`src/rtl/agc_fetch.sv`:
```
// agc_fetch: instruction fetch unit for the AGC core.
// Drives the 12-bit fetch address, keeps at most one read outstanding to
// instruction memory, and hands 15-bit words to the decoder through a
// 2-entry buffer.  Each delivered word carries the extracode state set up
// by a preceding EXTEND, so the decoder need not track EXTEND itself.
// Execute-stage redirects flush the buffer and restart fetch; a response
// still in flight when the redirect lands is dropped on arrival.
//
// Handshake: a word moves from fetch to decoder on a cycle where
// instr_valid=1 and instr_ready=1 at the rising edge.  instr_valid never
// depends on instr_ready, and instr/instr_pc/instr_extra are stable while
// instr_valid=1 and the word is not taken.
`timescale 1ns/1ps

module agc_fetch #(
    parameter logic [11:0] RESET_PC = 12'o4000
) (
    input  logic        clock,
    input  logic        rst_l,
    output logic        imem_req,
    output logic [11:0] imem_addr,
    input  logic        imem_ack,
    input  logic [14:0] imem_rdata,
    output logic        instr_valid,
    input  logic        instr_ready,
    output logic [14:0] instr,
    output logic [11:0] instr_pc,
    output logic        instr_extra,
    input  logic        redirect,
    input  logic [11:0] redirect_pc,
    input  logic        halt
);

    localparam logic [14:0] EXTEND_WORD = 15'o00006;

    // IDLE: nothing outstanding.  WAIT: outstanding and wanted.
    // DISCARD: outstanding but stale (a redirect happened since issue).
    typedef enum logic [1:0] {
        ST_IDLE    = 2'd0,
        ST_WAIT    = 2'd1,
        ST_DISCARD = 2'd2
    } state_t;

    state_t      r_state;
    state_t      w_state_nxt;

    logic [11:0] r_pc;        // next address to fetch
    logic [11:0] r_req_pc;    // address of the outstanding request
    logic [1:0]  r_count;     // words held in the buffer (0..2)
    logic [11:0] r_buf0_pc;   // entry 0 is always the head
    logic [14:0] r_buf0_word;
    logic [11:0] r_buf1_pc;
    logic [14:0] r_buf1_word;
    logic        r_extend;    // extracode state for the head word

    logic        w_issue;
    logic        w_push;
    logic        w_pop;
    logic [14:0] w_head_word;

    // INDEX opcode: top octal digit 5 with bits 11:10 clear.
    function automatic logic is_index(input logic [14:0] word);
        return (word[14:12] == 3'o5) && (word[11:10] == 2'b00);
    endfunction

    // A word lands in the buffer only when the wanted response arrives and
    // no redirect is flushing the buffer in the same cycle.
    assign w_push      = (r_state == ST_WAIT) && imem_ack && !redirect;
    assign w_pop       = instr_valid && instr_ready;
    assign w_head_word = r_buf0_word;

    // Fetch FSM next-state and request decode.  The request is decoded in
    // the same cycle the FSM sits in IDLE so that the first read appears in
    // the first cycle out of reset; halt, redirect and reset gate it here.
    // Issue only needs count<2 because nothing is outstanding in IDLE, so
    // the returning word always has a free slot.
    always_comb begin
        w_state_nxt = r_state;
        w_issue     = 1'b0;
        case (r_state)
            ST_IDLE: begin
                if (rst_l && !halt && !redirect && (r_count < 2'd2)) begin
                    w_issue     = 1'b1;
                    w_state_nxt = ST_WAIT;
                end
            end
            ST_WAIT: begin
                if (imem_ack) begin
                    w_state_nxt = ST_IDLE;
                end else if (redirect) begin
                    w_state_nxt = ST_DISCARD;
                end
            end
            ST_DISCARD: begin
                if (imem_ack) begin
                    w_state_nxt = ST_IDLE;
                end
            end
            default: begin
                w_state_nxt = ST_IDLE;
            end
        endcase
    end

    // FSM state register.
    always_ff @(posedge clock) begin
        if (!rst_l) begin
            r_state <= ST_IDLE;
        end else begin
            r_state <= w_state_nxt;
        end
    end

    // Fetch PC: redirect wins; otherwise step past each issued address,
    // wrapping naturally at 12 bits.
    always_ff @(posedge clock) begin
        if (!rst_l) begin
            r_pc     <= RESET_PC;
            r_req_pc <= '0;
        end else begin
            if (redirect) begin
                r_pc <= redirect_pc;
            end else if (w_issue) begin
                r_pc <= r_pc + 12'd1;
            end
            if (w_issue) begin
                r_req_pc <= r_pc;
            end
        end
    end

    // Two-entry buffer with entry 0 as head.  Entries are never cleared on
    // pop or flush, so an empty buffer keeps showing the last head value.
    always_ff @(posedge clock) begin
        if (!rst_l) begin
            r_count     <= 2'd0;
            r_buf0_pc   <= '0;
            r_buf0_word <= '0;
            r_buf1_pc   <= '0;
            r_buf1_word <= '0;
        end else if (redirect) begin
            r_count <= 2'd0;
        end else begin
            case ({w_push, w_pop})
                2'b10: begin
                    if (r_count == 2'd0) begin
                        r_buf0_pc   <= r_req_pc;
                        r_buf0_word <= imem_rdata;
                    end else begin
                        r_buf1_pc   <= r_req_pc;
                        r_buf1_word <= imem_rdata;
                    end
                    r_count <= r_count + 2'd1;
                end
                2'b01: begin
                    if (r_count == 2'd2) begin
                        r_buf0_pc   <= r_buf1_pc;
                        r_buf0_word <= r_buf1_word;
                    end
                    r_count <= r_count - 2'd1;
                end
                2'b11: begin
                    // Count stays the same; with count=2 this cannot occur
                    // but shifting keeps the order right regardless.
                    if (r_count == 2'd2) begin
                        r_buf0_pc   <= r_buf1_pc;
                        r_buf0_word <= r_buf1_word;
                        r_buf1_pc   <= r_req_pc;
                        r_buf1_word <= imem_rdata;
                    end else begin
                        r_buf0_pc   <= r_req_pc;
                        r_buf0_word <= imem_rdata;
                    end
                end
                default: begin
                end
            endcase
        end
    end

    // Extracode flag: changes only when a word is accepted, so the head
    // always sees the value that applies to it.  INDEX leaves it alone.
    always_ff @(posedge clock) begin
        if (!rst_l) begin
            r_extend <= 1'b0;
        end else if (redirect) begin
            r_extend <= 1'b0;
        end else if (w_pop) begin
            if (w_head_word == EXTEND_WORD) begin
                r_extend <= 1'b1;
            end else if (!is_index(w_head_word)) begin
                r_extend <= 1'b0;
            end
        end
    end

    assign imem_req    = w_issue;
    assign imem_addr   = r_pc;
    assign instr_valid = (r_count != 2'd0);
    assign instr       = r_buf0_word;
    assign instr_pc    = r_buf0_pc;
    assign instr_extra = r_extend;

endmodule

```
`config.mk`:
```
export PLATFORM = ihp-sg13g2
export DESIGN_NAME = agc_fetch
export DESIGN_NICKNAME = d
export VERILOG_FILES = /design/src/rtl/agc_fetch.sv
export SDC_FILE = /design/constraint.sdc
export NUM_CORES = 1
export LEC_CHECK = 0
export ABC_AREA = 1
export BUFFER_PORTS_ARGS = -buffer_cell sg13g2_buf_4
export CAP_MARGIN = 40
export CORE_ASPECT_RATIO = 0.6
export CORE_MARGIN = 35
export CORE_UTILIZATION = 55
export DETAILED_ROUTE_END_ITERATION = 6
export GPL_ROUTABILITY_DRIVEN = 0
export PLACE_DENSITY = 0.92
export SETUP_SLACK_MARGIN = 0.5
export SYNTH_ARGS = -nofsm -noshare
export SYNTH_HDL_FRONTEND = slang
export SYNTH_SLANG_ARGS = --single-unit
```
`constraint.sdc`:
```
create_clock -name clock -period 1.6 [get_ports clock]
set_clock_uncertainty 0.15 [all_clocks]
set_input_delay 0.32 -clock clock [delete_from_list [all_inputs] [get_ports clock]]
set_output_delay 0.32 -clock clock [all_outputs]
set_load 0.005 [all_outputs]
```
`ihp-sg13g2_excerpts/config.mk`:
```
# From ihp-sg13g2/config.mk (excerpt)
# A value set with ?= is a default, which the design's own settings replace.
export DONT_USE_CELLS += \
sg13g2_lgcp_1 \
sg13g2_sighold \
sg13g2_slgcp_1 \
sg13g2_dfrbp_2
export IO_PLACER_V ?= Metal2
export IO_PLACER_H ?= Metal3
export MIN_ROUTING_LAYER    ?= Metal2
export MAX_ROUTING_LAYER    ?= Metal5
```
`ihp-sg13g2_excerpts/tech.lef`:
```
# From ihp-sg13g2/lef/sg13g2_tech.lef (excerpt)
LAYER Metal1
  TYPE ROUTING ;
  DIRECTION HORIZONTAL ;
  PITCH 0.42 ;
  WIDTH 0.16 ;
END Metal1
LAYER Metal2
  TYPE ROUTING ;
  DIRECTION VERTICAL ;
  PITCH 0.48 ;
  WIDTH 0.20 ;
END Metal2
LAYER Metal3
  TYPE ROUTING ;
  DIRECTION HORIZONTAL ;
  PITCH 0.42 ;
  WIDTH 0.20 ;
END Metal3
LAYER Metal4
  TYPE ROUTING ;
  DIRECTION VERTICAL ;
  PITCH 0.48 ;
  WIDTH 0.20 ;
END Metal4
LAYER Metal5
  TYPE ROUTING ;
  DIRECTION HORIZONTAL ;
  PITCH 0.42 ;
  WIDTH 0.20 ;
END Metal5
# From ihp-sg13g2/lef/sg13g2_stdcell.lef (excerpt)
SITE CoreSite
  CLASS CORE ;
  SIZE 0.48 BY 3.78 ;
END CoreSite
```
`ihp-sg13g2_excerpts/setRC.tcl`:
```
# From ihp-sg13g2/setRC.tcl (excerpt)
# kohm/um and pF/um, for estimates until the routed wires are extracted.
set_layer_rc -layer Metal2 -resistance 2.53519E-03 -capacitance 1.69121E-04
set_layer_rc -layer Metal3 -resistance 1.54329E-03 -capacitance 1.82832E-04
set_layer_rc -layer Metal4 -resistance 6.31424E-04 -capacitance 1.66454E-04
set_layer_rc -layer Metal5 -resistance 6.84051E-04 -capacitance 8.57431E-05
set_wire_rc -signal -resistance 2.07259E-03 -capacitance 1.73072E-04
set_wire_rc -clock -resistance 2.48603E-03 -capacitance 1.44812E-04
```
`ihp-sg13g2_excerpts/cells.lib`:
```
/* Parts of the Liberty data used for synthesis and timing (excerpt, values as in the source).
   Cells: for some kinds of gate, the type with the most total area after synthesis (run 1). It also
   covers part of the worst setup path after synthesis (run 1). Delay tables are given for some arcs
   of that path. Further tables are examples, with their first few index points only. Everything
   else is left out. */
/* ihp-sg13g2/lib/sg13g2_stdcell_typ_1p20V_25C.lib */
library (sg13g2_stdcell_typ_1p20V_25C) {
  delay_model : table_lookup;
  capacitive_load_unit (1,pf);
  leakage_power_unit : "1pW";
  time_unit : "1ns";
  voltage_unit : "1V";
  input_threshold_pct_fall : 50;
  input_threshold_pct_rise : 50;
  nom_temperature : 25;
  nom_voltage : 1.2;
  output_threshold_pct_fall : 50;
  output_threshold_pct_rise : 50;
  slew_lower_threshold_pct_fall : 20;
  slew_lower_threshold_pct_rise : 20;
  slew_upper_threshold_pct_fall : 80;
  slew_upper_threshold_pct_rise : 80;
  operating_conditions (sg13g2_stdcell_typ_1p20V_25C) {
    process : 1;
    temperature : 25;
    voltage : 1.2;
  }
  lu_table_template (TIMING_DELAY_7x7ds1) {
    variable_1 : input_net_transition;
    variable_2 : total_output_net_capacitance;
  }
  power_lut_template (passive_POWER_7x1ds1) {
    variable_1 : input_transition_time;
  }
  cell (sg13g2_a21oi_1) {
    area : 9.072;
    cell_leakage_power : 114.477;
    pin (Y) {
      direction : "output";
      function : "!((A1*A2)+B1)";
      max_capacitance : 0.3;
    }
    pin (A1) {
      direction : "input";
      capacitance : 0.00301392;
    }
    pin (A2) {
      direction : "input";
      capacitance : 0.00304949;
    }
    pin (B1) {
      direction : "input";
      capacitance : 0.00287829;
    }
  }
  cell (sg13g2_buf_4) {
    area : 14.5152;
    pin (X) {
      direction : "output";
      function : "A";
      max_capacitance : 1.2;
      timing () {
        related_pin : "A";
        timing_sense : positive_unate;
        timing_type : combinational;
        cell_fall (TIMING_DELAY_7x7ds1) {
          index_1 ("0.0186, 0.0966, 0.174, 0.3294, 0.6408, 1.263, 2.5074");
          index_2 ("0.001, 0.0936, 0.156, 0.2592, 0.432, 0.72, 1.2");
          values ( \
            "0.0624446, 0.126646, 0.162059, 0.219971, 0.3164, 0.47678, 0.744084", \
            "0.0998451, 0.165055, 0.200625, 0.258456, 0.354944, 0.515315, 0.782426", \
            "0.124525, 0.191821, 0.227359, 0.285247, 0.381483, 0.541902, 0.809068", \
            "0.159644, 0.231784, 0.267445, 0.325087, 0.421314, 0.581694, 0.848629", \
            "0.206049, 0.287523, 0.324136, 0.381138, 0.476863, 0.636349, 0.903047", \
            "0.260422, 0.356317, 0.393672, 0.451581, 0.546171, 0.704788, 0.970741", \
            "0.316414, 0.433542, 0.476436, 0.536923, 0.632485, 0.792146, 1.05667" \
          );
        }
      }
    }
    pin (A) {
      direction : "input";
      capacitance : 0.00370215;
    }
  }
  cell (sg13g2_dfrbpq_1) {
    area : 48.9888;
    cell_leakage_power : 510.516;
    pin (Q) {
      direction : "output";
      function : "IQ";
      max_capacitance : 0.3;
    }
    pin (CLK) {
      direction : "input";
      capacitance : 0.00276968;
      internal_power () {
        rise_power (passive_POWER_7x1ds1) {
          index_1 ("0.0186, 0.0966");
          values ( \
            "0.0110468, 0.0106605" \
          );
        }
      }
    }
    pin (D) {
      direction : "input";
      capacitance : 0.00141962;
    }
    pin (RESET_B) {
      direction : "input";
      capacitance : 0.00508666;
    }
    ff (IQ,IQN) {
      clear : "RESET_B'";
      clocked_on : "CLK";
      next_state : "D";
    }
  }
  cell (sg13g2_inv_1) {
    area : 5.4432;
    cell_leakage_power : 63.0032;
    pin (Y) {
      direction : "output";
      function : "!(A)";
      max_capacitance : 0.3;
    }
    pin (A) {
      direction : "input";
      capacitance : 0.00286745;
    }
  }
  cell (sg13g2_inv_2) {
    area : 7.2576;
    pin (Y) {
      direction : "output";
      function : "!(A)";
      max_capacitance : 0.6;
      timing () {
        related_pin : "A";
        timing_sense : negative_unate;
        timing_type : combinational;
        cell_rise (TIMING_DELAY_7x7ds1) {
          index_1 ("0.0186, 0.0966, 0.174, 0.3294, 0.6408, 1.263, 2.5074");
          index_2 ("0.001, 0.0468, 0.078, 0.1296, 0.216, 0.36, 0.6");
          values ( \
            "0.0178818, 0.0843021, 0.127549, 0.198992, 0.318416, 0.517816, 0.849262", \
            "0.0336635, 0.126716, 0.171697, 0.243441, 0.362913, 0.562381, 0.893961", \
            "0.0413265, 0.160105, 0.210484, 0.285225, 0.40538, 0.604393, 0.936297", \
            "0.0504743, 0.212087, 0.275556, 0.362528, 0.490817, 0.692684, 1.02415", \
            "0.0607632, 0.287058, 0.372857, 0.486796, 0.641531, 0.862875, 1.20346", \
            "0.0707555, 0.383972, 0.507, 0.661913, 0.86813, 1.14253, 1.5285", \
            "0.0768273, 0.504002, 0.678295, 0.903117, 1.18919, 1.56176, 2.05379" \
          );
        }
      }
    }
    pin (A) {
      direction : "input";
      capacitance : 0.00567488;
    }
  }
  cell (sg13g2_nand2_2) {
    area : 10.8864;
    pin (Y) {
      direction : "output";
      function : "!(A*B)";
      max_capacitance : 0.6;
      timing () {
        related_pin : "A";
        timing_sense : negative_unate;
        timing_type : combinational;
        cell_fall (TIMING_DELAY_7x7ds1) {
          index_1 ("0.0186, 0.0966, 0.174, 0.3294, 0.6408, 1.263, 2.5074");
          index_2 ("0.001, 0.0468, 0.078, 0.1296, 0.216, 0.36, 0.6");
          values ( \
            "0.027759, 0.128487, 0.194985, 0.3049, 0.488909, 0.795165, 1.30555", \
            "0.0486642, 0.169885, 0.237191, 0.347275, 0.531201, 0.837848, 1.34838", \
            "0.0604594, 0.205843, 0.277278, 0.388975, 0.572965, 0.879277, 1.39052", \
            "0.0763355, 0.262417, 0.345925, 0.467489, 0.655471, 0.962134, 1.4726", \
            "0.099341, 0.346731, 0.452737, 0.598365, 0.809961, 1.12933, 1.64114", \
            "0.131764, 0.467953, 0.607116, 0.796369, 1.05556, 1.42464, 1.97195", \
            "0.178595, 0.631576, 0.82412, 1.07624, 1.41814, 1.88283, 2.53313" \
          );
        }
      }
    }
    pin (A) {
      direction : "input";
      capacitance : 0.00559162;
    }
    pin (B) {
      direction : "input";
      capacitance : 0.00571313;
    }
  }
  cell (sg13g2_o21ai_1) {
    area : 9.072;
    cell_leakage_power : 126.64;
    pin (Y) {
      direction : "output";
      function : "!((A1+A2)*B1)";
      max_capacitance : 0.3;
    }
    pin (A1) {
      direction : "input";
      capacitance : 0.00337155;
    }
    pin (A2) {
      direction : "input";
      capacitance : 0.0033406;
    }
    pin (B1) {
      direction : "input";
      capacitance : 0.00320963;
    }
  }
}
```
Use of the excerpt's cells after synthesis (run 1).
Instances and area: dfrbpq_1 (number 83, area 4066.1 µm²); a21oi_1 (number 84, area 762.0 µm²); o21ai_1 (number 51, area 462.7 µm²); inv_1 (number 74, area 402.8 µm²); buf_4 (number 3, area 43.5 µm²); nand2_2 (number 4, area 43.5 µm²); inv_2 (number 1, area 7.3 µm²); other types (17) (number 150, area 1427.6 µm²); total (number 450, area 7215.6 µm²).

Cell delays on the worst setup path before layout (run 1). OpenSTA, ideal clock, no wires.

Path kind: input to output. Arrival at the input port: 0.3200 ns.

Arcs: buf_4 (arc A to X, edge in and out fall to fall, input slew 0.0000 ns, fanout 7, load capacitance 0.0228 pF, arc delay 0.0686 ns, arrival at the output 0.3886 ns); inv_1 (arc A to Y, edge in and out fall to rise, input slew 0.0317 ns, fanout 2, load capacitance 0.0088 pF, arc delay 0.0476 ns, arrival at the output 0.4362 ns); nand2_2 (arc A to Y, edge in and out rise to fall, input slew 0.0458 ns, fanout 5, load capacitance 0.0147 pF, arc delay 0.0674 ns, arrival at the output 0.5036 ns); nor3_1 (arc C to Y, edge in and out fall to rise, input slew 0.0594 ns, fanout 1, load capacitance 0.0057 pF, arc delay 0.1105 ns, arrival at the output 0.6141 ns); nand2_2 (arc A to Y, edge in and out rise to fall, input slew 0.1150 ns, fanout 9, load capacitance 0.0294 pF, arc delay 0.1302 ns, arrival at the output 0.7443 ns); inv_2 (arc A to Y, edge in and out fall to rise, input slew 0.1094 ns, fanout 3, load capacitance 0.0129 pF, arc delay 0.0602 ns, arrival at the output 0.8045 ns); buf_4 (arc A to X, edge in and out rise to rise, input slew 0.0491 ns, fanout 10, load capacitance 0.0318 pF, arc delay 0.1124 ns, arrival at the output 0.9170 ns); buf_4 (arc A to X, edge in and out rise to rise, input slew 0.0493 ns, fanout 10, load capacitance 0.0341 pF, arc delay 0.1144 ns, arrival at the output 1.0314 ns).

Data arrival time: 1.0314 ns. Data required time: 1.1300 ns. Setup slack: 0.0986 ns.

==> summary by stage, run 1 <==
Outcome
The run stopped with a tool error. The failing step is global routing. The tool reported: "[ERROR DPL-0033] detailed placement checks failed during check placement".

Synthesis
The yosys synthesis warning count is 1. The mean post-synth cell area is 16.04 sq um. The number of synthesized register bits is 83. The count of mapped cells out of synthesis is 450. The synthesized netlist occupies a cell area of 7216 sq um.

The count of different cell masters after synthesis is 24. The share of the yosys chip area belonging to registers is 56.35%.

Floorplan
The die is 217.9 um wide. The I/O pin count is 75. The die extent in y is 158.7 um. The floorplan row count is 22. Once the floorplan was initialized, standard cells occupied 58.88% of the core.

Placed design
The placed wire-length estimate is 13680 um. Port buffering added 74 buffers. After detailed placement, the design holds a cell count of 632.

STA
In the global-route stage, repair_timing last flagged the worst endpoint as r_count[0]$_SDFFE_PP0P_/D. The worst endpoint kind after the last repair is a sequential cell input.

CTS
The tree is rooted in a sg13g2_buf_8. The number of CTS-inserted buffers is 17. The clock drives 83 sinks. The deepest clock path buffer count is 2. The H-tree generated during clock tree synthesis spans 4 levels.

Global route
The maximum number of pins on one net before global-route repair is 17. The number of antenna violations at the first check in global routing was 0.
==> cell families after synthesis <==
| group | synth area share, % |
|---|---|
| flops | 56.35 |
| buf+inv | 9.103 |
| xor+xnor | 0.4023 |
| other cells | 0.1006 |
| simple gates | 10.64 |
| compound gates | 23.41 |
==> cell usage after synthesis <==
library cell     count  area, sq um
sg13g2_o21ai_1      51        462.7
sg13g2_nor4_1        3        32.66
sg13g2_inv_2         1        7.258
sg13g2_nor2b_1       1        9.072
sg13g2_inv_1        74        402.8
sg13g2_a221oi_1     26        377.4
sg13g2_nand2_2       4        43.55
sg13g2_nand4_1       5        54.43
sg13g2_nor2_2        1        10.89
sg13g2_xnor2_1       2        29.03
sg13g2_nor3_2        2        32.66
sg13g2_buf_2         4        36.29
sg13g2_buf_4         3        43.55
sg13g2_nor2_1       16        116.1
sg13g2_a22oi_1       8        86.79
sg13g2_buf_1        23        166.9
sg13g2_dfrbpq_1     83         4066
sg13g2_nor3_1        3        27.22
sg13g2_tiehi         1        7.258
sg13g2_nand3_1       9        81.65
sg13g2_nand2_1      40        290.3
sg13g2_nand2b_1      2        18.14
sg13g2_nand3b_1      4        50.80
sg13g2_a21oi_1      84        762.0
==> stage by stage <==
step                      instance area (sq um)  setup slack [ns]  TNS [ns]
after floorplan                            7909            0.2076         0
after global placement                     9108           0.08012         0
after detailed placement                   9108          -0.07034   -0.4939
after CTS                                 10880            0.2010         0
==> repair_timing <==
action                     in CTS
pin swaps                      36
hold buffers                    0
setup buffers                  50
setup endpoints to repair      97
gates resized for setup       120
==> inputs of run 2 (changes only) <==
Settings changed: CORE_ASPECT_RATIO 0.6 to default, CORE_UTILIZATION 55 to 40, PLACE_DENSITY 0.92 to default, PLACE_DENSITY_LB_ADDON from default to 0.15, SETUP_SLACK_MARGIN 0.5 to default.
==> run 2 against run 1 <==
Effect of this change:
- the flow now finishes, with violations (max-fanout violations)
- synthesized area unchanged
- synthesized cell count unchanged
==> summary by stage, run 2 <==
Layout
The final-layout fill cell count is 972. 0 antenna diodes ended up in the layout. The combined flip-flop and latch cell area is 4068 sq um.

Excluding fillers, the count of instances in the completed layout stands at 668. For this run, the share of the core covered by cells in the final layout is 55.79%. From synthesis to final layout, the design area changed by 33.07%. The most frequent standard cell in the layout excluding fill and tap cells is sg13g2_inv_1. Cells with a size suffix above 1 make up 16.92% of the layout. In the layout the commonest cells are sg13g2_inv_1, sg13g2_a21oi_1, sg13g2_tiehi, sg13g2_dfrbpq_1, sg13g2_buf_4. The total number of nets in the final design is 690. The final non-filler cell area is 9602 sq um. Summing all multi-input logic gate instances after layout gives 2486 sq um.

Detailed routing
The detailed router finished its first iteration with 164 violations. Dividing the detail-routed wire length by the instance count gives 23.41 um. The number of iterations in the first detailed-routing pass is 4. The overall via count from detail_route is 3586.

The final layout contains routed wiring with a total length of 15640 um. The count of nets left with antenna violations once routing finished came out at 0. The detailed-route vias per instance is 5.368. The number of design rule violations left after detail routing is 0.

Setup path
The worst setup path startpoint is imem_addr[0]$_SDFFE_PN0P_. The critical register-to-register path startpoint is imem_addr[0]$_SDFFE_PN0P_. Along the worst path, the maximum fanout reaches 5. The worst setup path is of the flop to flop kind. The element type at the critical path end is a flop. The type of origin of the critical path is a flop. The required time at the endpoint of the critical path is 1.65 ns. At the worst endpoint, the arrival time is 1.55 ns.

Synthesis
The post-synthesis cell type with the largest combined area is sg13g2_dfrbpq_1. The share of the synthesized area in the top cell type is 56.35%. After Yosys synthesis, XOR and XNOR cells account for 0.4023% of the synthesized area. For this run, the number of Yosys warnings is 1.

The count of different cell masters after synthesis is 24. Summing the areas of all and, or, nand and nor instances in the mapped netlist gives 10.64% of the synthesized area. Measured against the total synthesized area, the mux share comes to 0%. The largest family of logic cells by synthesized area is compound AO/OA/AOI/OAI gates. The share of the yosys chip area belonging to registers is 56.35%. The commonest cells after synthesis are sg13g2_a21oi_1, sg13g2_dfrbpq_1, sg13g2_inv_1. Averaged over all synthesized cells, the footprint is 16.04 sq um. By area the synthesized netlist is led by sg13g2_dfrbpq_1, sg13g2_a21oi_1, sg13g2_o21ai_1. Synthesis produced a netlist whose cell count is 450.

The most numerous cell in the Yosys netlist is sg13g2_a21oi_1. Summing the areas of all compound-gate instances in the mapped netlist gives 23.41% of the synthesized area. The number of synthesized register bits is 83. The cell area that synthesis handed to floorplanning was 7216 sq um. The most used flip-flop cell after synthesis is sg13g2_dfrbpq_1.

Placed design
Detailed placement ended at an HPWL of 12760 um. The placement-stage worst setup slack is 0.04727 ns. The number of buffer cells added on primary ports is 74. Once placement finished, the instance area stood at 9072 sq um.

The number of placed cells counting well taps is 631.

CTS
The clock net in this run drives a total of 83 sinks. The deepest clock path buffer count is 2. The clock insertion delay at the later pin of the skew report is 0.34 ns. The number of CTS-inserted buffers is 17. TritonCTS built the clock tree. The root cell of the clock tree is sg13g2_buf_4.

After clock tree synthesis, the clock-pin slew on the worst setup and hold paths is 0.03 ns. In this run the number of H-tree levels came out at 4.

Flow run
Across the run, the number of max-cap violations was 0.

Power
The ratio of total power to cell area is 459.4 nW/um^2. The worst-case IR drop observed on VDD is 4.761 mV. The total leakage power is 0.5251 uW.

STA
Setup slack closes at 0.1081 ns. The measured slew at the worst slew-check pin is 0.2395 ns. The share of the cycle needed by the critical path after routing is 93.24%. Setup violations remaining at the end of the flow were counted as 0.

The max-fanout violation count was 1. The final number of hold-violating endpoints is 0. The final critical path time including I/O delays and setup is 1.492 ns. The max-slew violation total from the final report was 0. The worst-case headroom to the max-slew limit is 90.45%. Based on the critical path, the design can be clocked at up to 670.3 MHz.

Global route
The first-pass GRT wire length is 24310 um. The number of global-route vias before repair is 3737. The number of antenna violations at the first check in global routing is 0. After global routing the overflow that remains totals 0. Entering global routing, the biggest net connects 17 pins. The total routing resource utilization after global routing is 5.084%.

Floorplan
The starting density of the core is 41.92%. The well-tap cell count is 0. The die extent in y is 204.3 um.

From left edge to right edge, the die measures 204.3 um. The floorplan core area is 17210 sq um. For this design the top-level I/O count stands at 75.

The floorplan row count is 34. The floorplan step defined a die boundary enclosing 41740 sq um.

Outcome
The final reports fail on max-fanout violations. The run finished, with violations left.

Worst hold path
The type of the most critical hold path is primary input to flop. The worst hold path begins at rst_l.
[run 2: cell counts after synthesis]
Identical to the previous run, type by type.
[run 2: worst paths after layout]
check	end	slack, ns	cells past startpoint
max	imem_addr[9]$_SDFFE_PN0P_	0.11	8
min	r_req_pc[10]$_SDFFE_PN0P_	0.02	3
max reg2reg	imem_addr[9]$_SDFFE_PN0P_	0.11	8
min reg2reg	r_buf1_word[10]$_SDFFE_PN0P_	0.14	2
[run 2: area by class of cell]
cell class	instances	area share [%]
multi-input cells	261	25.89
clock buffers	17	4.082
clock inverters	13	0.7370
inverters	75	4.289
repair buffers	136	16.36
tie cells	83	6.274
flip-flops and latches	83	42.37
[run 2: report_power, final]
part	switching [uW]	internal (uW)
combinational	118	97.5
sequential	24.0	2850
clock	544	778
[run 2: logic make-up (layout without fill, tap and decap cells)]
family                 count (synthesis)  count (layout)
AO/OA/AOI/OAI                        169             169
flip-flops                            83              83
XOR/XNOR                               2               2
buffers and inverters                105             241
other                                  1              83
AND/OR/NAND/NOR                       90              90
[run 2: repair_timing]
item | 4_1_cts | 5_1_grt
gates resized for setup | 0 | 4
setup buffers | 0 | 6
hold endpoints to repair | 0 | 1
hold buffers | 0 | 1
endpoints found under the setup margin | 0 | 10
[run 2: metal layers]
metal / vias up / routed length, um / track usage, %
Metal1: 1949 / - / -
Metal2: 1580 / 7897 / 11.81
Metal3: 57 / 7551 / 8.790
Metal4: 0 / 189 / 0.02067
Metal5: - / 0 / 0
[run 2: worst max-delay path: stages, from the launching register on]
cell and delay (ns):
sg13g2_dfrbpq_1 0.21, sg13g2_nand2_2 0.11, sg13g2_nor3_2 0.17, sg13g2_nand4_1 0.20
sg13g2_nor3_2 0.19, sg13g2_buf_1 0.12, sg13g2_nor2_1 0.04, sg13g2_nand3b_1 0.10
sg13g2_a21oi_1 0.07
[run 2: metrics by stage]
step | setup TNS (ns) | hold slack, ns | power (uW)
after floorplan | 0 | 0.1160 | 2997
after global placement | 0 | 0.1269 | 3111
after detailed placement | 0 | 0.1287 | 3114
after CTS | 0 | 0.003302 | 4442
after global routing | -0.007377 | 0.008606 | 4562
final | 0 | 0.02111 | 4411
Note: power is estimated with default switching activity, not from simulation.
